This design was run with modified .lib files in place of the original ASAP7 PDK's. Gate delays, capacitances and power were changed (see the excerpt below), so these are not the results of the original ASAP7. The PDK's .lef, .gds and wire RC files are unchanged.

### config.mk
export PLATFORM = asap7
export DESIGN_NAME = prog_seq_counter
export DESIGN_NICKNAME = d
export VERILOG_FILES = /design/src/rtl/prog_seq_counter.sv
export SDC_FILE = /design/constraint.sdc
export NUM_CORES = 1
export LEC_CHECK = 0
export ABC_AREA = 1
export BC_NLDM_LIB_FILES = /design/modified/asap7sc7p5t_AO_RVT_FF_nldm_211120.lib /design/modified/asap7sc7p5t_INVBUF_RVT_FF_nldm_220122.lib /design/modified/asap7sc7p5t_OA_RVT_FF_nldm_211120.lib /design/modified/asap7sc7p5t_SIMPLE_RVT_FF_nldm_211120.lib /design/modified/asap7sc7p5t_SEQ_RVT_FF_nldm_220123.lib
export BUFFER_PORTS_ARGS = -buffer_cell BUFx2_ASAP7_75t_R
export CAP_MARGIN = 5
export CORE_ASPECT_RATIO = 1.1
export CORE_MARGIN = 1
export CORE_UTILIZATION = 45
export CORNER = BC
export CTS_CLUSTER_SIZE = 16
export DETAILED_ROUTE_END_ITERATION = 16
export SETUP_SLACK_MARGIN = 10.0
export SLEW_MARGIN = 20
export SYNTH_ARGS = -nofsm -noshare
export SYNTH_HDL_FRONTEND = slang
export SYNTH_SLANG_ARGS = --single-unit
### constraint.sdc
# times in ps, capacitances in fF
create_clock -name clk -period 355 [get_ports clk]
set_input_delay 17.75 -clock clk [delete_from_list [all_inputs] [get_ports clk]]
set_output_delay 17.75 -clock clk [all_outputs]
set_load 3 [all_outputs]
### src/rtl/prog_seq_counter.sv
// -----------------------------------------------------------------------------
// prog_seq_counter
//
// Purpose:
//   Programmable sequence counter. It walks an index through a run-time
//   writable table of WIDTH-bit values and presents the selected value on q.
//   The walk can go forward or in reverse. The active length is set by
//   len_m1, the index of the last active entry. At the end of the sequence the
//   counter either wraps or, in one-shot mode, halts with done set.
//
// Parameters:
//   WIDTH     bits per sequence value
//   DEPTH     number of table entries (power of two, >= 2)
//   IDX_W     log2(DEPTH)
//   RESET_SEQ packed table contents loaded on reset, entry 0 in the LSBs
//
// Ports:
//   clk      in   rising-edge clock
//   clear    in   asynchronous reset, active low
//   en       in   advance one step per clock when high
//   dir      in   0 = forward (idx+1), 1 = reverse (idx-1)
//   mode     in   0 = wrap, 1 = one-shot (halt at sequence end)
//   len_m1   in   index of the last active table entry
//   sync_clr in   synchronous restart; overrides en
//   wr_en    in   table write strobe
//   wr_addr  in   table write index
//   wr_data  in   table write value
//   q        out  current sequence value (registered)
//   idx      out  current table index (registered)
//   tc       out  terminal count (combinational from idx, dir, len_m1)
//   done     out  one-shot halted flag (registered)
// -----------------------------------------------------------------------------
module prog_seq_counter #(
  parameter int                     WIDTH     = 4,
  parameter int                     DEPTH     = 8,
  parameter int                     IDX_W     = 3,
  parameter logic [WIDTH*DEPTH-1:0] RESET_SEQ = 32'hF9DA8740
) (
  input  logic             clk,
  input  logic             clear,
  input  logic             en,
  input  logic             dir,
  input  logic             mode,
  input  logic [IDX_W-1:0] len_m1,
  input  logic             sync_clr,
  input  logic             wr_en,
  input  logic [IDX_W-1:0] wr_addr,
  input  logic [WIDTH-1:0] wr_data,
  output logic [WIDTH-1:0] q,
  output logic [IDX_W-1:0] idx,
  output logic             tc,
  output logic             done
);

  localparam logic [IDX_W-1:0] IDX_ZERO = '0;
  localparam logic [IDX_W-1:0] IDX_ONE  = IDX_W'(1);

  // The control state is small. The counter is either running or parked
  // after a one-shot pass has finished.
  typedef enum logic [0:0] {
    ST_RUN  = 1'b0,
    ST_DONE = 1'b1
  } state_t;

  state_t           state_q;
  state_t           state_d;

  logic [WIDTH-1:0] table_q [DEPTH];
  logic [IDX_W-1:0] idx_q;
  logic [IDX_W-1:0] idx_d;
  logic [WIDTH-1:0] q_q;
  logic             load;
  logic             step;
  logic             at_end;

  // "End of sequence" depends on direction. Going forward, the end is the
  // last active index or anything beyond it, because len_m1 may have shrunk
  // under a running counter. Going in reverse, the end is index 0. The same
  // term drives the tc output.
  assign at_end = dir ? (idx_q == IDX_ZERO) : (idx_q >= len_m1);

  // A step is only taken while running. In the parked state en is ignored
  // until a restart or reset.
  assign step = en && (state_q == ST_RUN);

  // State register for the run/done control.
  always_ff @(posedge clk or negedge clear) begin
    if (!clear) begin
      state_q <= ST_RUN;
    end else begin
      state_q <= state_d;
    end
  end

  // Next-state logic. A restart always returns to running. A one-shot step
  // taken at the end of the sequence parks the counter instead of wrapping.
  always_comb begin
    state_d = state_q;
    if (sync_clr) begin
      state_d = ST_RUN;
    end else if (step && mode && at_end) begin
      state_d = ST_DONE;
    end
  end

  // Output decode for the control state.
  always_comb begin
    done = (state_q == ST_DONE);
  end

  // Next index selection, with restart taking priority over stepping.
  // 'load' marks every edge where q must be refreshed from the table.
  // This includes a one-shot halting step, where the index itself stays put.
  // In reverse, an index left beyond a shortened len_m1 is pulled back onto
  // the last active entry rather than walking down through dead entries.
  always_comb begin
    idx_d = idx_q;
    load  = 1'b0;
    if (sync_clr) begin
      idx_d = dir ? len_m1 : IDX_ZERO;
      load  = 1'b1;
    end else if (step) begin
      load = 1'b1;
      if (at_end) begin
        if (!mode) begin
          idx_d = dir ? len_m1 : IDX_ZERO;
        end
      end else if (dir) begin
        idx_d = (idx_q > len_m1) ? len_m1 : (idx_q - IDX_ONE);
      end else begin
        idx_d = idx_q + IDX_ONE;
      end
    end
  end

  // Index and value registers. q reads table_q through a non-blocking
  // update. A write landing on the same entry in this cycle is therefore not
  // seen yet, and q gets the old contents.
  always_ff @(posedge clk or negedge clear) begin
    if (!clear) begin
      idx_q <= IDX_ZERO;
      q_q   <= RESET_SEQ[WIDTH-1:0];
    end else if (load) begin
      idx_q <= idx_d;
      q_q   <= table_q[idx_d];
    end
  end

  // Sequence table storage. It reloads from RESET_SEQ on reset and accepts a
  // write on any edge, whatever the counter is doing.
  always_ff @(posedge clk or negedge clear) begin
    if (!clear) begin
      for (int i = 0; i < DEPTH; i++) begin
        table_q[i] <= RESET_SEQ[i*WIDTH +: WIDTH];
      end
    end else if (wr_en) begin
      table_q[wr_addr] <= wr_data;
    end
  end

  // Output mapping.
  always_comb begin
    q   = q_q;
    idx = idx_q;
    tc  = at_end;
  end

endmodule

### asap7_excerpts/config.mk
# Excerpt of asap7/config.mk
# The design's config.mk overrides what is set with ?=.
export DONT_USE_CELLS          = *x1p*_ASAP7* *xp*_ASAP7*
export DONT_USE_CELLS          += SDF* ICG*
export IO_PLACER_H             ?= M4
export IO_PLACER_V             ?= M5
export MIN_ROUTING_LAYER       ?= M2
export MIN_CLK_ROUTING_LAYER   ?= M4
export MAX_ROUTING_LAYER       ?= M7
### asap7_excerpts/tech.lef
# Excerpt of asap7/lef/asap7_tech_1x_201209.lef
LAYER M1
  TYPE ROUTING ;
  DIRECTION VERTICAL ;
  PITCH 0.036 ;
  WIDTH 0.018 ;
END M1
LAYER M2
  TYPE ROUTING ;
  DIRECTION HORIZONTAL ;
  WIDTH 0.018 ;
  PITCH 0.045 0.036 ;
END M2
LAYER M3
  TYPE ROUTING ;
  DIRECTION VERTICAL ;
  PITCH 0.036 ;
  WIDTH 0.018 ;
END M3
LAYER M4
  TYPE ROUTING ;
  DIRECTION HORIZONTAL ;
  PITCH 0.048 ;
  WIDTH 0.024 ;
END M4
LAYER M5
  TYPE ROUTING ;
  DIRECTION VERTICAL ;
  PITCH 0.048 ;
  WIDTH 0.024 ;
END M5
LAYER M6
  TYPE ROUTING ;
  DIRECTION HORIZONTAL ;
  PITCH 0.064 ;
  WIDTH 0.032 ;
END M6
LAYER M7
  TYPE ROUTING ;
  DIRECTION VERTICAL ;
  PITCH 0.064 ;
  WIDTH 0.032 ;
  TYPE ROUTING ;
  DIRECTION VERTICAL ;
END M7
# Excerpt of asap7/lef/asap7sc7p5t_28_R_1x_220121a.lef
SITE asap7sc7p5t
  CLASS CORE ;
  SIZE 0.054 BY 0.270 ;
END asap7sc7p5t
### asap7_excerpts/setRC.tcl
# Excerpt of asap7/setRC.tcl
# kohm/um and fF/um, for estimates until the routed wires are extracted.
set_layer_rc -layer M2 -resistance 4.62311E-02 -capacitance 1.84542E-01
set_layer_rc -layer M3 -resistance 3.63251E-02 -capacitance 1.53955E-01
set_layer_rc -layer M4 -resistance 2.03083E-02 -capacitance 1.89434E-01
set_layer_rc -layer M5 -resistance 1.93005E-02 -capacitance 1.71593E-01
set_layer_rc -layer M6 -resistance 1.18619E-02 -capacitance 1.76146E-01
set_layer_rc -layer M7 -resistance 1.25311E-02 -capacitance 1.47030E-01
set_wire_rc -signal -resistance 3.23151E-02 -capacitance 1.73323E-01
set_wire_rc -clock -resistance 5.13971E-02 -capacitance 1.44549E-01
### asap7_excerpts/modified/cells.lib
/* modified .lib: these are not the original PDK's values */
/* An excerpt, not the whole library; the values are the modified ones that the flow read. Cells:
   for some kinds of gate, the type with the most total area after synthesis of run 1. Some cells of
   the worst setup path after layout of run 1 are included. Delay tables are given for some arcs of
   that path, cut to the rows and columns near its slews and loads. The other tables are samples,
   cut to their first index points. Units and nominal conditions, the same in each file, are given
   once. Everything else is left out. */
/* /design/modified/asap7sc7p5t_AO_RVT_FF_nldm_211120.lib (modified) */
library (asap7sc7p5t_AO_RVT_FF_nldm_211120) {
  delay_model : table_lookup;
  capacitive_load_unit (1,ff);
  leakage_power_unit : "1pW";
  time_unit : "1ps";
  voltage_unit : "1V";
  input_threshold_pct_fall : 50;
  input_threshold_pct_rise : 50;
  nom_voltage : 0.77;
  output_threshold_pct_fall : 50;
  output_threshold_pct_rise : 50;
  slew_lower_threshold_pct_fall : 10;
  slew_lower_threshold_pct_rise : 10;
  slew_upper_threshold_pct_fall : 90;
  slew_upper_threshold_pct_rise : 90;
  lu_table_template (delay_template_7x7_x1) {
    variable_1 : input_net_transition;
    variable_2 : total_output_net_capacitance;
  }
  power_lut_template (power_template_7x7_x1) {
    variable_1 : input_transition_time;
    variable_2 : total_output_net_capacitance;
  }
  cell (AO21x1_ASAP7_75t_R) {
    area : 0.08748;
    leakage_power () {
      value : 58.2307;
    }
    pin (Y) {
      direction : output;
      function : "(A1 * A2) + (B)";
      internal_power () {
        related_pin : "B";
        when : "(!A1 * !A2)";
        rise_power (power_template_7x7_x1) {
          index_1 ("5, 10, 20");
          index_2 ("0.72, 1.44, 2.88");
          values ( \
            "0.0710009, 0.0743411, 0.0772378", \
            "0.0675917, 0.0703403, 0.0733385", \
            "0.0655956, 0.0680871, 0.0712534" \
          );
        }
      }
    }
    pin (A1) {
      direction : input;
      capacitance : 0.669609;
    }
    pin (A2) {
      direction : input;
      capacitance : 0.684907;
    }
    pin (B) {
      direction : input;
      capacitance : 0.68522;
    }
  }
  cell (AOI21x1_ASAP7_75t_R) {
    area : 0.11664;
    pin (Y) {
      direction : output;
      function : "(!A1 * !B) + (!A2 * !B)";
      timing () {
        related_pin : "A2";
        timing_sense : negative_unate;
        timing_type : combinational;
        cell_rise (delay_template_7x7_x1) {
          index_1 ("10, 20, 40, 80");
          index_2 ("0.72, 1.44, 2.88");
          values ( \
            "8.5122, 10.3429, 13.93", \
            "10.267, 12.3821, 16.26", \
            "12.7913, 15.3537, 19.8661", \
            "16.4922, 19.7355, 25.3817" \
          );
        }
        cell_fall (delay_template_7x7_x1) {
          index_1 ("20, 40, 80");
          index_2 ("1.44, 2.88, 5.76");
          values ( \
            "9.74549, 12.9087, 18.6892", \
            "11.9128, 15.5906, 22.1376", \
            "14.6332, 19.3459, 27.1683" \
          );
        }
      }
    }
    pin (A1) {
      direction : input;
      capacitance : 1.33897;
    }
    pin (A2) {
      direction : input;
      capacitance : 1.17695;
    }
    pin (B) {
      direction : input;
      capacitance : 1.34095;
    }
  }
}
/* /design/modified/asap7sc7p5t_INVBUF_RVT_FF_nldm_220122.lib (modified) */
library (asap7sc7p5t_INVBUF_RVT_FF_nldm_211120) {
  lu_table_template (delay_template_7x7_x1) {
    variable_1 : input_net_transition;
    variable_2 : total_output_net_capacitance;
  }
  cell (BUFx2_ASAP7_75t_R) {
    area : 0.0729;
    leakage_power () {
      value : 72.1922;
    }
    pin (Y) {
      direction : output;
      function : "A";
    }
    pin (A) {
      direction : input;
      capacitance : 0.790548;
    }
  }
  cell (BUFx4f_ASAP7_75t_R) {
    area : 0.11664;
    pin (Y) {
      direction : output;
      function : "A";
      timing () {
        related_pin : "A";
        timing_sense : positive_unate;
        timing_type : combinational;
        cell_fall (delay_template_7x7_x1) {
          index_1 ("40, 80, 160");
          index_2 ("11.52, 23.04");
          values ( \
            "44.1794, 55.2234", \
            "54.7108, 65.8379", \
            "69.3598, 80.7046" \
          );
        }
      }
    }
    pin (A) {
      direction : input;
      capacitance : 1.49323;
    }
  }
  cell (INVx1_ASAP7_75t_R) {
    area : 0.04374;
    leakage_power () {
      value : 26.4191;
    }
    pin (Y) {
      direction : output;
      function : "!A";
      timing () {
        related_pin : "A";
        timing_sense : negative_unate;
        timing_type : combinational;
        cell_rise (delay_template_7x7_x1) {
          index_1 ("5, 10, 20");
          index_2 ("0.72, 1.44, 2.88");
          values ( \
            "8.03097, 11.0846, 17.0642", \
            "10.3164, 13.685, 19.6376", \
            "13.5507, 18.0252, 25.0759" \
          );
        }
      }
    }
    pin (A) {
      direction : input;
      capacitance : 0.888831;
    }
  }
}
/* /design/modified/asap7sc7p5t_OA_RVT_FF_nldm_211120.lib (modified) */
library (asap7sc7p5t_OA_RVT_FF_nldm_211120) {
  lu_table_template (delay_template_7x7_x1) {
    variable_1 : input_net_transition;
    variable_2 : total_output_net_capacitance;
  }
  cell (OA21x2_ASAP7_75t_R) {
    area : 0.10206;
    leakage_power () {
      value : 155.095;
    }
    pin (Y) {
      direction : output;
      function : "(A1 * B) + (A2 * B)";
      timing () {
        related_pin : "A1";
        timing_sense : positive_unate;
        timing_type : combinational;
        cell_rise (delay_template_7x7_x1) {
          index_1 ("5, 10, 20");
          index_2 ("1.44, 2.88, 5.76");
          values ( \
            "23.0389, 26.7666, 33.1518", \
            "25.1917, 28.9203, 35.3005", \
            "29.3191, 33.0093, 39.3765" \
          );
        }
      }
    }
    pin (A1) {
      direction : input;
      capacitance : 0.742028;
    }
    pin (A2) {
      direction : input;
      capacitance : 0.778188;
    }
    pin (B) {
      direction : input;
      capacitance : 0.763585;
    }
  }
}
/* /design/modified/asap7sc7p5t_SIMPLE_RVT_FF_nldm_211120.lib (modified) */
library (asap7sc7p5t_SIMPLE_RVT_FF_nldm_250407) {
  lu_table_template (delay_template_7x7) {
    variable_1 : input_net_transition;
    variable_2 : total_output_net_capacitance;
  }
  power_lut_template (power_template_7x7) {
    variable_1 : input_transition_time;
    variable_2 : total_output_net_capacitance;
  }
  cell (AND2x2_ASAP7_75t_R) {
    area : 0.08748;
    cell_leakage_power : 57.5754;
    leakage_power () {
      value : 57.5754;
    }
    pin (Y) {
      direction : output;
      function : "(A * B)";
      timing () {
        related_pin : "A";
        timing_sense : positive_unate;
        timing_type : combinational;
        cell_rise (delay_template_7x7) {
          index_1 ("5, 10, 20");
          index_2 ("1.44, 2.88");
          values ( \
            "14.5132, 16.9983", \
            "15.4819, 17.9646", \
            "17.2108, 19.7066" \
          );
        }
      }
    }
    pin (A) {
      direction : input;
      capacitance : 0.531595;
    }
    pin (B) {
      direction : input;
      capacitance : 0.54239;
    }
  }
  cell (NAND2x1_ASAP7_75t_R) {
    area : 0.08748;
    cell_leakage_power : 46.7346;
    leakage_power () {
      value : 46.7346;
    }
    pin (Y) {
      direction : output;
      function : "(!A) + (!B)";
    }
    pin (A) {
      direction : input;
      capacitance : 1.24083;
    }
    pin (B) {
      direction : input;
      capacitance : 1.24263;
    }
  }
  cell (NAND2x2_ASAP7_75t_R) {
    area : 0.1458;
    pin (Y) {
      direction : output;
      function : "(!A) + (!B)";
      timing () {
        related_pin : "A";
        timing_sense : negative_unate;
        timing_type : combinational;
        cell_rise (delay_template_7x7) {
          index_1 ("10, 20, 40");
          index_2 ("1.44, 2.88");
          values ( \
            "11.0314, 13.4266", \
            "14.4257, 17.2928", \
            "19.3253, 23.0126" \
          );
        }
      }
    }
    pin (A) {
      direction : input;
      capacitance : 2.41395;
    }
    pin (B) {
      direction : input;
      capacitance : 2.55502;
    }
  }
  cell (NOR2x1_ASAP7_75t_R) {
    area : 0.08748;
    cell_leakage_power : 38.992;
    leakage_power () {
      value : 38.992;
    }
    pin (Y) {
      direction : output;
      function : "(!A * !B)";
      timing () {
        related_pin : "A";
        timing_sense : negative_unate;
        timing_type : combinational;
        cell_fall (delay_template_7x7) {
          index_1 ("20, 40, 80");
          index_2 ("0.72, 1.44, 2.88");
          values ( \
            "12.3838, 15.0107, 19.4165", \
            "15.9408, 19.3979, 25.1236", \
            "20.7712, 25.2124, 32.7719" \
          );
        }
      }
      internal_power () {
        related_pin : "B";
        rise_power (power_template_7x7) {
          index_1 ("5, 10");
          index_2 ("0.72, 1.44");
          values ( \
            "0.349666, 0.357747", \
            "0.340682, 0.347383" \
          );
        }
      }
    }
    pin (A) {
      direction : input;
      capacitance : 1.37269;
    }
    pin (B) {
      direction : input;
      capacitance : 1.39128;
    }
  }
  cell (OR2x2_ASAP7_75t_R) {
    area : 0.08748;
    cell_leakage_power : 77.9633;
    leakage_power () {
      value : 77.9633;
    }
    pin (Y) {
      direction : output;
      function : "(A) + (B)";
      timing () {
        related_pin : "B";
        timing_sense : positive_unate;
        timing_type : combinational;
        cell_fall (delay_template_7x7) {
          index_1 ("10, 20, 40, 80");
          index_2 ("1.44, 2.88");
          values ( \
            "16.1213, 18.3522", \
            "18.8779, 21.0963", \
            "23.0738, 25.3732", \
            "28.8662, 31.2812" \
          );
        }
      }
    }
    pin (A) {
      direction : input;
      capacitance : 0.72339;
    }
    pin (B) {
      direction : input;
      capacitance : 0.720773;
    }
  }
  cell (TIEHIx1_ASAP7_75t_R) {
    area : 0.04374;
    cell_leakage_power : 0.596744;
    leakage_power () {
      value : 0.596744;
    }
    pin (H) {
      direction : output;
      function : "1";
    }
  }
  cell (XOR2x2_ASAP7_75t_R) {
    area : 0.16038;
    cell_leakage_power : 189.264;
    leakage_power () {
      value : 189.264;
    }
    pin (Y) {
      direction : output;
      function : "(A * !B) + (!A * B)";
      timing () {
        related_pin : "A";
        timing_sense : non_unate;
        timing_type : combinational;
        cell_rise (delay_template_7x7) {
          index_1 ("5, 10");
          index_2 ("1.44, 2.88, 5.76");
          values ( \
            "25.3486, 28.1855, 33.0148", \
            "26.9587, 29.8002, 34.6286" \
          );
        }
      }
    }
    pin (A) {
      direction : input;
      capacitance : 1.15516;
    }
    pin (B) {
      direction : input;
      capacitance : 1.25482;
    }
  }
}
/* /design/modified/asap7sc7p5t_SEQ_RVT_FF_nldm_220123.lib (modified) */
library (asap7sc7p5t_SEQ_RVT_FF_nldm_220123) {
  lu_table_template (delay_template_7x7) {
    variable_1 : input_net_transition;
    variable_2 : total_output_net_capacitance;
  }
  power_lut_template (passive_power_template_7x1) {
    variable_1 : input_transition_time;
  }
  cell (DFFASRHQNx1_ASAP7_75t_R) {
    area : 0.37908;
    leakage_power () {
      value : 190.671;
    }
    pin (QN) {
      direction : output;
      function : "IQN";
      timing () {
        related_pin : "CLK";
        timing_sense : non_unate;
        timing_type : rising_edge;
        cell_rise (delay_template_7x7) {
          index_1 ("40, 80");
          index_2 ("5.76, 11.52, 23.04");
          values ( \
            "63.5062, 79.8285, 110.258", \
            "68.5954, 84.9265, 115.291" \
          );
        }
      }
    }
    pin (CLK) {
      direction : input;
      capacitance : 0.56353;
      internal_power () {
        when : "(!D * !RESETN * !SETN * !QN)";
        rise_power (passive_power_template_7x1) {
          index_1 ("5, 10, 20");
          values ( \
            "0.190665, 0.187906, 0.185234" \
          );
        }
      }
    }
    pin (D) {
      direction : input;
      capacitance : 0.69824;
    }
    pin (RESETN) {
      direction : input;
      capacitance : 0.899258;
    }
    pin (SETN) {
      direction : input;
      capacitance : 1.3042;
    }
    ff (IQN,IQNN) {
      clear : "!SETN";
      clocked_on : "CLK";
      next_state : "!D";
      preset : "!RESETN";
    }
  }
}
Results with the modified .lib:
# Word-level counts from Yosys, hierarchy flattened
# Index checks and enable logic that the tools add are counted.
op_classes:
  div_mod_pow: 0
  bitwise: 3
  eq_ne: 0
  add_sub_neg: 2
  n_reduce_logical: 6
  muxes: 18
  n_lt_le_gt_ge: 5
  mul: 0
  shifts: 0
ops:
  columns: ["op", "n"]
  rows:
  - ["bitwise mux 32 bit", 1]
  - ["2-to-1 mux 3 bit", 7]
  - ["binary-select mux 4 bit (select 3 bit)", 1]
  - ["demux 4 bit (select 3 bit)", 1]
  - ["2-to-1 mux 4 bit", 3]
  - [">= comparator 4 bit (second input constant)", 2]
  - ["NOT 3 -> 4 bit", 2]
  - ["2-to-1 mux 1 bit", 5]
  - ["logical AND 1 bit", 4]
  - ["less-than comparator 4 x 1 -> 1 bit (second input constant)", 1]
  - ["adder 3 x 1 -> 3 bit (second input constant)", 1]
  - [">= comparator 3 bit", 1]
  - ["> comparator 3 bit", 1]
  - ["zero test 3 bit", 1]
  - ["subtractor 3 x 1 -> 3 bit (second input constant)", 1]
  - ["nonzero test 2 bit", 1]
  - ["NOT 1 bit", 1]
totals:
  latch_bits: 0
  reg_bits: 40
  elab_cells: 45
  romBits: 0
  memories: 0
  inputBits: 17
  ramBits: 0
  out_inout_bits: 9

# Depth between registers and ports, before layout
# Gate-level depths: netlist of run 1.
depth:
  ltp_word: 10
  depth_mapped: 14
  ltp_nobuf: 11

# Worst setup path after synthesis of run 1
# Ideal clock, no wire load.
synth_path:
  path_kind: "reg2reg"
  from: "register idx_q[2], in the netlist idx[2]"
  to: "register q_q[1], in the netlist q[1]"
  period_less_slack_ps: 317.7
  path_stages_with_launch: 15
  required_ps: 340.2
  path_buffers: 3
  arrival_ps: 302.9
  setup_ps: 14.8
  setup_slack_ps: 37.3
  path_cell_list: "DFFASRHQNx1 BUFx6f NOR2x2 NOR2x2 AOI21x1 AO21x2 BUFx6f AOI21x1 AOI21x1 INVx5 BUFx12f NAND2x2 NAND2x1 AO21x2 NAND2x2"
synth_between:
  word_cells_on_any_way: 16
  classes_between: "add/sub (2); order compare (2); mux (10); bitwise (1); reduce/logical (1)"
synth_rtl:
  columns: ["element", "line_no", "rtl"]
  rows:
  - ["from (decl)", "69", "logic [IDX_W-1:0] idx_q;"]
  - ["from (signal assigned)", "144", "idx_q <= idx_d;"]
  - [">= comparator 3 bit or zero test 3 bit (tied branches)", "80", "assign at_end = dir ? (idx_q == IDX_ZERO) : (idx_q >= len_m1);"]
  - ["2-to-1 mux 1 bit *", "80", null]
  - ["via tc", "51", "output logic tc,"]
  - ["2-to-1 mux 3 bit *", "124", "if (at_end) begin"]
  - ["2-to-1 mux 3 bit *", "122", "end else if (step) begin"]
  - ["2-to-1 mux 3 bit *", "119", "if (sync_clr) begin"]
  - ["NOT 3 -> 4 bit (implied by the code) *", "145", "q_q <= table_q[idx_d];"]
  - ["binary-select mux 4 bit (select 3 bit) *", "145", null]
  - ["2-to-1 mux 4 bit (implied by the code) * (2 in series)", "145", null]
  - ["to (signal assigned)", "142", "q_q <= RESET_SEQ[WIDTH-1:0];"]
  - ["to (signal assigned)", "145", null]
  - ["to (decl)", "71", "logic [WIDTH-1:0] q_q;"]
# Mark *: on every way through the listed nets, which the timed path passes. The rest lies on a longest branch. The select of a mux whose other input is x is not followed.
# A chain may end at the register's enable or synchronous reset.

# Worst setup path after layout of run 1
layout_path:
  from: "register idx_q[1], in the netlist idx[1]"
  to: "register q_q[3], in the netlist q[3]"
layout_between:
  elab_chain_cells: 10
  word_cells_on_any_way: 16
  classes_between: "add/sub (2); order compare (2); mux (10); bitwise (1); reduce/logical (1)"
layout_rtl:
  columns: ["element", "line_no", "rtl"]
  rows:
  - ["subtractor 3 x 1 -> 3 bit or > comparator 3 bit (tied branches)", "129", "idx_d = (idx_q > len_m1) ? len_m1 : (idx_q - IDX_ONE);"]
  - ["2-to-1 mux 3 bit", "129", null]
  - ["2-to-1 mux 3 bit", "128", "end else if (dir) begin"]
  - ["2-to-1 mux 3 bit", "124", null]
  - ["2-to-1 mux 3 bit *", "122", null]
  - ["2-to-1 mux 3 bit *", "119", null]
  - ["NOT 3 -> 4 bit (implied by the code) *", "145", null]
  - ["binary-select mux 4 bit (select 3 bit) *", "145", null]
  - ["2-to-1 mux 4 bit (implied by the code) * (2 in series)", "145", null]
# Every way passes the cells marked *; elsewhere a longest branch is shown, timed or not. The select of a mux whose other input is x is not followed.

# Use of the excerpt's cells after synthesis of run 1
synth_cells_by_type:
  columns: ["lib_cell", "n", "total_area_um2"]
  rows:
  - ["DFFASRHQNx1", 40, 15.163]
  - ["NOR2x1", 45, 3.937]
  - ["AO21x1", 43, 3.762]
  - ["AOI21x1", 28, 3.266]
  - ["NAND2x1", 23, 2.012]
  - ["INVx1", 27, 1.181]
  - ["NAND2x2", 8, 1.166]
  - ["AND2x2", 13, 1.137]
  - ["OR2x2", 11, 0.962]
  - ["BUFx2", 9, 0.656]
  - ["XOR2x2", 2, 0.321]
  - ["OA21x2", 3, 0.306]
  - ["TIEHIx1", 1, 0.044]
  - ["types not in the excerpt (13)", 34, 3.893]
  - ["total", 287, 37.806]

# Cell delays on the worst setup path of the routed design of run 1
# Loads are pin plus wire capacitance. Wire resistance can move a delay away from a plain table lookup.
layout_launch:
  path_kind: "reg2reg"
  launch_clk_at_ps: 69.4
layout_arcs:
  columns: ["lib_cell", "arc", "edge_in_out", "input_wire_delay_ps", "input_slew_ps", "load_fF", "arc_delay_ps"]
  rows:
  - ["DFFASRHQNx1", "CLK to QN", "rise to rise", 0.0, 48.8, 7.31, 68.7]
  - ["NOR2x1", "A to Y", "rise to fall", 0.5, 53.7, 2.82, 27.4]
  - ["NOR2x2", "B to Y", "fall to rise", 0.1, 31.8, 3.23, 16.7]
  - ["AOI21x1", "A2 to Y", "rise to fall", 0.3, 21.8, 3.15, 13.6]
  - ["AO21x2", "B to Y", "fall to fall", 0.2, 20.1, 7.33, 28.4]
  - ["AOI21x1", "A2 to Y", "fall to rise", 1.7, 24.1, 2.79, 16.7]
  - ["AOI21x1", "A1 to Y", "rise to fall", 0.2, 25.2, 8.76, 27.4]
  - ["BUFx4f", "A to Y", "fall to fall", 0.5, 44.9, 15.23, 47.6]
  - ["OR2x2", "B to Y", "fall to fall", 2.4, 39.6, 0.72, 21.8]
  - ["AO21x1", "A1 to Y", "fall to fall", 0.1, 6.5, 0.75, 14.3]
  - ["AO21x2", "A1 to Y", "fall to fall", 0.1, 8.0, 2.43, 19.3]
  - ["NAND2x2", "A to Y", "fall to rise", 0.2, 11.1, 0.73, 10.2]
layout_path_end:
  arrival_ps: 387.9
  required_ps: 409.5
  setup_slack_ps: 21.7

Results with the modified .lib:
==> reports/qor.txt, run 1 <==
Initial Util -> 46.0%
Final Non-Filler Cells -> 440
Drt via density -> 5.94
Root Driver -> BUFx2
Clk buf depth -> 2
Placed insts -> 413
Finished Cell Area -> 44.7 µm²
Max frequency -> 3000 MHz
Clock-pin slew on the worst setup and hold paths -> 49 ps
CP most frequent cell -> AOI21x1
Critical path class -> register to register
Leakage power -> 17.8 nW
RSZ-0062 raised after global routing -> false
CTS tree -> done
Overflow left after global routing -> 0
IO buf count -> 25
Synthesis-to-finish area growth -> 18.2%
Reg2Reg Depth -> 11
Final setup TNS -> 0 ps
Crit path DAT -> 388 ps
CP Cell Sequence -> NOR2x1 > NOR2x2 > AOI21x1 > AO21x2 > AOI21x1 > AOI21x1 > BUFx4f > OR2x2 > AO21x1 > AO21x2 > NAND2x2
Gpl congestion -> 0.542
DRT iter0 DRCs -> 53
Worst path max stage delay -> 69 ps
Final Hold Vio Count -> 0
Total track usage -> 7.52%
Delay-heaviest family, CP -> compound AO/OA/AOI/OAI gates
WL/cell -> 1.64 µm
Routed WL -> 720 µm
Critical path fanouts, max -> 13
Sink Count -> 40
Status -> finished, final reports clean
Setup slack, reg-to-reg -> 22 ps
Fin Clk Skew -> 6.33 ps
Hold depth -> 3
Data required, critical path -> 410 ps
Residual DRC -> 0
Die area -> 125 µm²
Final Cycle Share -> 93.9%
Setup crit end kind -> register
Yosys reg bits -> 40
Ys Warns -> 1
I/O Pins -> 26
Seq/Total Area, Yosys -> 40.1%
Average size of a mapped cell -> 0.132 µm²
Placed Instance Area -> 42.5 µm²
Worst slew pin tran -> 81.9 ps
Most common cell after layout, fill and taps aside -> BUFx2
Crit path buf inv count -> 1
CORE AREA -> 82.2 µm²
Cells after synthesis -> 287
Yosys cell types -> 26
Drt pass-1 iters -> 3
Power Density -> 10400 nW/µm²
VDD IR max -> 2.54 mV
Minimum clock period -> 333 ps
Chip height -> 11.6 µm
TritonCTS Buffers -> 5
Routed Antenna Nets -> 0
Nature of the critical path startpoint -> register
Diodes inserted -> 0
Global-route wire length before repair -> 1.19 mm
Hold Crit Class -> input pin to register
Relative slew slack -> 74.4%
H-Tree Level Count -> 2
Count of vias placed by the detailed router -> 2612
Slew Limit Fails -> 0
Latest clock arrival within the worst-skew pair -> 70 ps
Crit path max-delay cell type -> DFFASRHQNx1
Cell Area, Synth -> 37.8 µm²
RR Endpoint -> q[3]
Row cnt -> 35
Final setup violating endpoints -> 0
Reg-to-Reg Start -> idx[1]
Number of nets in the layout -> 386
Die Span X -> 10.7 µm
Hold Path Origin -> wr_data[1]
Layout cell share with drive strength beyond 1 -> 28.1%
Max cap viols -> 0
Most frequent cells in the layout -> BUFx2, NOR2x1, AO21x1, DFFASRHQNx1, TIEHIx1
Largest net degree at the start of global routing -> 15
Hold worst-path end -> table_q[5]
HPWL after DPL -> 549 µm
Filler instances -> 477
Vias in the first global route -> 2433
==> cell usage after synthesis <==
cell type / number / area share, %
AND2x2: 13 / 3.0
AND3x1: 12 / 2.8
AO21x1: 43 / 9.9
AO21x2: 5 / 1.3
AO31x2: 1 / 0.62
AO32x1: 1 / 0.31
AOI21x1: 28 / 8.6
AOI22x1: 1 / 0.39
BUFx12f: 1 / 0.69
BUFx2: 9 / 1.7
BUFx6f: 3 / 1.2
DFFASRHQNx1: 40 / 40
INVx1: 27 / 3.1
INVx5: 1 / 0.27
NAND2x1: 23 / 5.3
NAND2x2: 8 / 3.1
NAND3x1: 1 / 0.42
NOR2x1: 45 / 10
NOR2x2: 2 / 0.77
OA21x2: 3 / 0.81
OAI21x1: 1 / 0.31
OR2x2: 11 / 2.5
OR2x4: 1 / 0.31
OR3x1: 4 / 0.93
TIEHIx1: 1 / 0.12
XOR2x2: 2 / 0.85
==> through the flow <==
stage	setup slack (ps)	total power, mW	hold slack, ps	utilization [%]
2_1_floorplan	37.3	0.338	-7.78	-
4_1_cts	19.9	0.467	0.522	54.1
3_5_place_dp	29.6	0.372	56.2	51.7
3_3_place_gp	32.7	0.371	55.1	51.7
5_1_grt	14.1	0.488	0.611	54.4
6_report	21.7	0.466	3.28	54.4
==> cell families after synthesis <==
kind of cell / share of synthesized area (%)
AO/OA/AOI/OAI: 22.4
XOR/XNOR: 0.848
buffers and inverters: 6.98
flip-flops: 40.1
other: 0.116
AND/OR/NAND/NOR: 29.6
==> worst max-delay path by stage <==
stage | cells past startpoint | endpoint | slack (ps) | from
after floorplan | 14 | q[1] | 37 | idx[2]
after global placement | 11 | q[3] | 33 | idx[1]
after detailed placement | 11 | q[3] | 30 | idx[1]
after CTS | 11 | q[3] | 20 | idx[1]
after global routing | 11 | q[3] | 14 | idx[1]
final | 11 | q[3] | 22 | idx[1]
==> layout make-up <==
class	instances	area [µm²]	area share (%)
Clock buffer	7	0.714	1.60
Clock inverter	1	0.0729	0.163
Tap cell	70	2.04	4.57
Inverter	28	1.28	2.87
Timing Repair Buffer	49	3.69	8.26
Sequential cell	40	15.2	33.9
Multi-Input combinational cell	205	20.0	44.7
Tie cell	40	1.75	3.92
==> worst register-to-register path: cells and delay by family, from the launching register on <==
| family | cells | stage delay, ps |
|---|---|---|
| AO/OA/AOI/OAI | 6 | 122 |
| AND/OR/NAND/NOR | 4 | 79 |
| buffers and inverters | 1 | 48 |
| flip-flops | 1 | 69 |
==> report_power, final <==
group / switching [mW] / leakage, nW / internal [mW]
combinational: 0.148 / 12.7 / 0.0745
clock: 0.0652 / 0.473 / 0.0274
sequential: 0.0400 / 4.61 / 0.111
==> registers in the layout (all words and copies together), names as in the netlist <==
| name | count |
|---|---|
| idx | 3 |
| table_q | 32 |
| q | 4 |
| done | 1 |
==> layer usage <==
metal	track usage [%]	vias up	wire length (µm)	part of all wire [%]
M1	-	1046	-	-
M2	18.2	1438	300	42
M3	15.0	111	356	49
M4	2.02	17	47	6.5
M5	1.63	0	15	2.1
M6	0	0	0	0
M7	0	-	0	0
==> what timing repair did <==
| item | in CTS | in global routing |
|---|---|---|
| hold buffers | 17 | 1 |
| setup buffers | 0 | 1 |
| gates resized for setup | 0 | 1 |
| setup endpoints to repair | 0 | 2 |
| hold endpoints to repair | 54 | 2 |
Power figures use the tool's default switching activity.
==> run 2: changes to the inputs <==
clock period = 340 ps   (was 355 ps; I/O delays follow)
Results with the modified .lib:
==> reports/qor.txt, run 2 (synthesis gave the netlist of run 1 again) <==
Status -> finished, final reports clean (unchanged)
Latest clock arrival within the worst-skew pair -> 69 ps (was 70 ps)
HPWL after DPL -> 539 µm (was 549 µm)
VDD IR max -> 2.66 mV (was 2.54 mV)
Delay-heaviest family, CP -> simple AND/OR/NAND/NOR gates (was compound AO/OA/AOI/OAI gates)
Sink Count -> 40 (unchanged)
Clock-pin slew on the worst setup and hold paths -> 47 ps (was 49 ps)
Relative slew slack -> 26.6% (was 74.4%)
Worst path max stage delay -> 67 ps (was 69 ps)
NetSw -> 0.269 mW (was 0.253 mW)
Clk buf depth -> 2 (unchanged)
Crit path max-delay cell type -> DFFASRHQNx1 (unchanged)
Pre-CTS WS -> 23.6 ps (was 29.6 ps)
Die Span X -> 10.7 µm (unchanged)
Data required, critical path -> 394 ps (was 410 ps)
Max cap viols -> 0 (unchanged)
Count of vias placed by the detailed router -> 2685 (was 2612)
Switch share -> 53.9% (was 54.2%)
Most frequent cells in the layout -> BUFx2, NOR2x1, AO21x1, DFFASRHQNx1, TIEHIx1 (unchanged)
Final Cycle Share -> 94.9% (was 93.9%)
Hold slack -> 2.29 ps (was 3.28 ps)
CTS tree -> done (unchanged)
Vias in the first global route -> 2400 (was 2433)
M3 GRT Util -> 15.0% (unchanged)
Hold Path Origin -> wr_data[1] (unchanged)
Filler instances -> 450 (was 477)
Slew Limit Fails -> 0 (unchanged)
Die area -> 125 µm² (unchanged)
Leakage power -> 18.5 nW (was 17.8 nW)
WL/cell -> 1.62 µm (was 1.64 µm)
Row cnt -> 35 (unchanged)
Fin Clk Skew -> 5.69 ps (was 6.33 ps)
Setup crit end kind -> register (unchanged)
Total power -> 0.499 mW (was 0.466 mW)
Power Density -> 10900 nW/µm² (was 10400 nW/µm²)
Critical path class -> register to register (unchanged)
TritonCTS Buffers -> 5 (unchanged)
Finished Cell Area -> 45.6 µm² (was 44.7 µm²)
Layout Utilization -> 55.5% (was 54.4%)
Combinational share of power -> 49.0% (was 47.7%)
Clock share of power -> 19.2% (was 19.9%)
Final setup violating endpoints -> 0 (unchanged)
Nature of the critical path startpoint -> register (unchanged)
Int Pwr -> 0.230 mW (was 0.213 mW)
Placed insts -> 412 (was 413)
RSZ-0062 raised after global routing -> false (unchanged)
Reg-to-Reg Start -> idx[1] (unchanged)
Initial Util -> 46.0% (unchanged)
Multi-input logic area -> 20.0 µm² (unchanged)
Crit path buf inv count -> 1 (unchanged)
Critical path fanouts, max -> 7 (was 13)
Number of nets in the layout -> 396 (was 386)
Most flops, register -> table_q (unchanged)
Final Non-Filler Cells -> 450 (was 440)
Most common cell after layout, fill and taps aside -> BUFx2 (unchanged)
Final Hold Vio Count -> 0 (unchanged)
M2 Use GR -> 17.4% (was 18.2%)
Residual DRC -> 0 (unchanged)
Setup slack after layout -> 17.2 ps (was 21.7 ps)
Global-route wire length before repair -> 1.17 mm (was 1.19 mm)
Max frequency -> 3100 MHz (was 3000 MHz)
I/O Pins -> 26 (unchanged)
Drt pass-1 iters -> 3 (unchanged)
Sequential power share -> 31.8% (was 32.5%)
Overflow left after global routing -> 0 (unchanged)
M4 GRT Util -> 1.95% (was 2.02%)
FF/Latch Area -> 15.2 µm² (unchanged)
Drt via density -> 5.97 (was 5.94)
Final setup TNS -> 0 ps (unchanged)
Crit path DAT -> 377 ps (was 388 ps)
Max reg flops -> 32 (unchanged)
Routed WL -> 729 µm (was 720 µm)
CORE AREA -> 82.2 µm² (unchanged)
Setup slack, reg-to-reg -> 17 ps (was 22 ps)
Worst setup path startpoint -> idx[1] (unchanged)
Hold Crit Class -> input pin to register (unchanged)
Chip height -> 11.6 µm (unchanged)
CP Cell Sequence -> NOR2x1 > NOR2x2 > AOI21x1 > NOR2x1 > NAND3x1 > AOI21x1 > BUFx6f > OR2x2 > AO21x1 > AO21x2 > NAND2x2 (was NOR2x1 > NOR2x2 > AOI21x1 > AO21x2 > AOI21x1 > AOI21x1 > BUFx4f > OR2x2 > AO21x1 > AO21x2 > NAND2x2)
Gpl congestion -> 0.532 (was 0.542)
Routed Antenna Nets -> 0 (unchanged)
Root Driver -> BUFx2 (unchanged)
Layout cell share with drive strength beyond 1 -> 30.0% (was 28.1%)
H-Tree Level Count -> 2 (unchanged)
Largest net degree at the start of global routing -> 35 (was 15)
DRT iter0 DRCs -> 64 (was 53)
Total track usage -> 7.37% (was 7.52%)
Diodes inserted -> 0 (unchanged)
Placed Instance Area -> 42.4 µm² (was 42.5 µm²)
Synthesis-to-finish area growth -> 20.7% (was 18.2%)
Gr busiest metal -> M2 (unchanged)
Worst slew pin tran -> 235 ps (was 81.9 ps)
Minimum clock period -> 323 ps (was 333 ps)
IO buf count -> 25 (unchanged)
==> run 2: what timing repair did <==
action,CTS,global route
resized for setup,0,3
setup endpoints to repair,0,3
setup buffers,0,7
hold buffers,21,0
hold endpoints to repair,39,0
==> run 2: power groups by stage <==
stage	registers, mW	logic [mW]	clock network, mW
after floorplan	0.155	0.198	0
final	0.159	0.244	0.0957
after detailed placement	0.162	0.228	0
after global routing	0.162	0.258	0.101
after global placement	0.162	0.226	0
after CTS	0.159	0.234	0.0977
==> run 2: worst paths after layout <==
check / end / depth (start not counted)
setup / recovery: q[3] / 11
setup reg to reg: q[3] / 11
max in group asynchronous: table_q[31] / 3
hold reg to reg: table_q[11] / 2
hold / removal: table_q[5] / 3
min in group asynchronous: table_q[17] / 2
==> run 2: metal layers <==
layer  vias to the layer above  wire (µm)
M3                         117        369
M7                           -          0
M1                        1066          -
M5                           0         16
M2                        1487        285
M6                           0          0
M4                          15         57
==> run 2: layout make-up <==
class	instances	share of cell area, %
Multi-Input combinational cell	205	43.7
Sequential cell	40	33.2
Timing Repair Buffer	58	10.0
Tap cell	70	4.47
Tie cell	40	3.83
Inverter	28	2.81
Clock buffer	7	1.57
Clock inverter	1	0.160
Timing Repair inverter	1	0.160
==> run 2: tightest hold or removal path: cells and delay by family <==
kind                   cells  cell delay (ps)
AOI/OAI and AO/OA          1               21
buffers and inverters      2               50
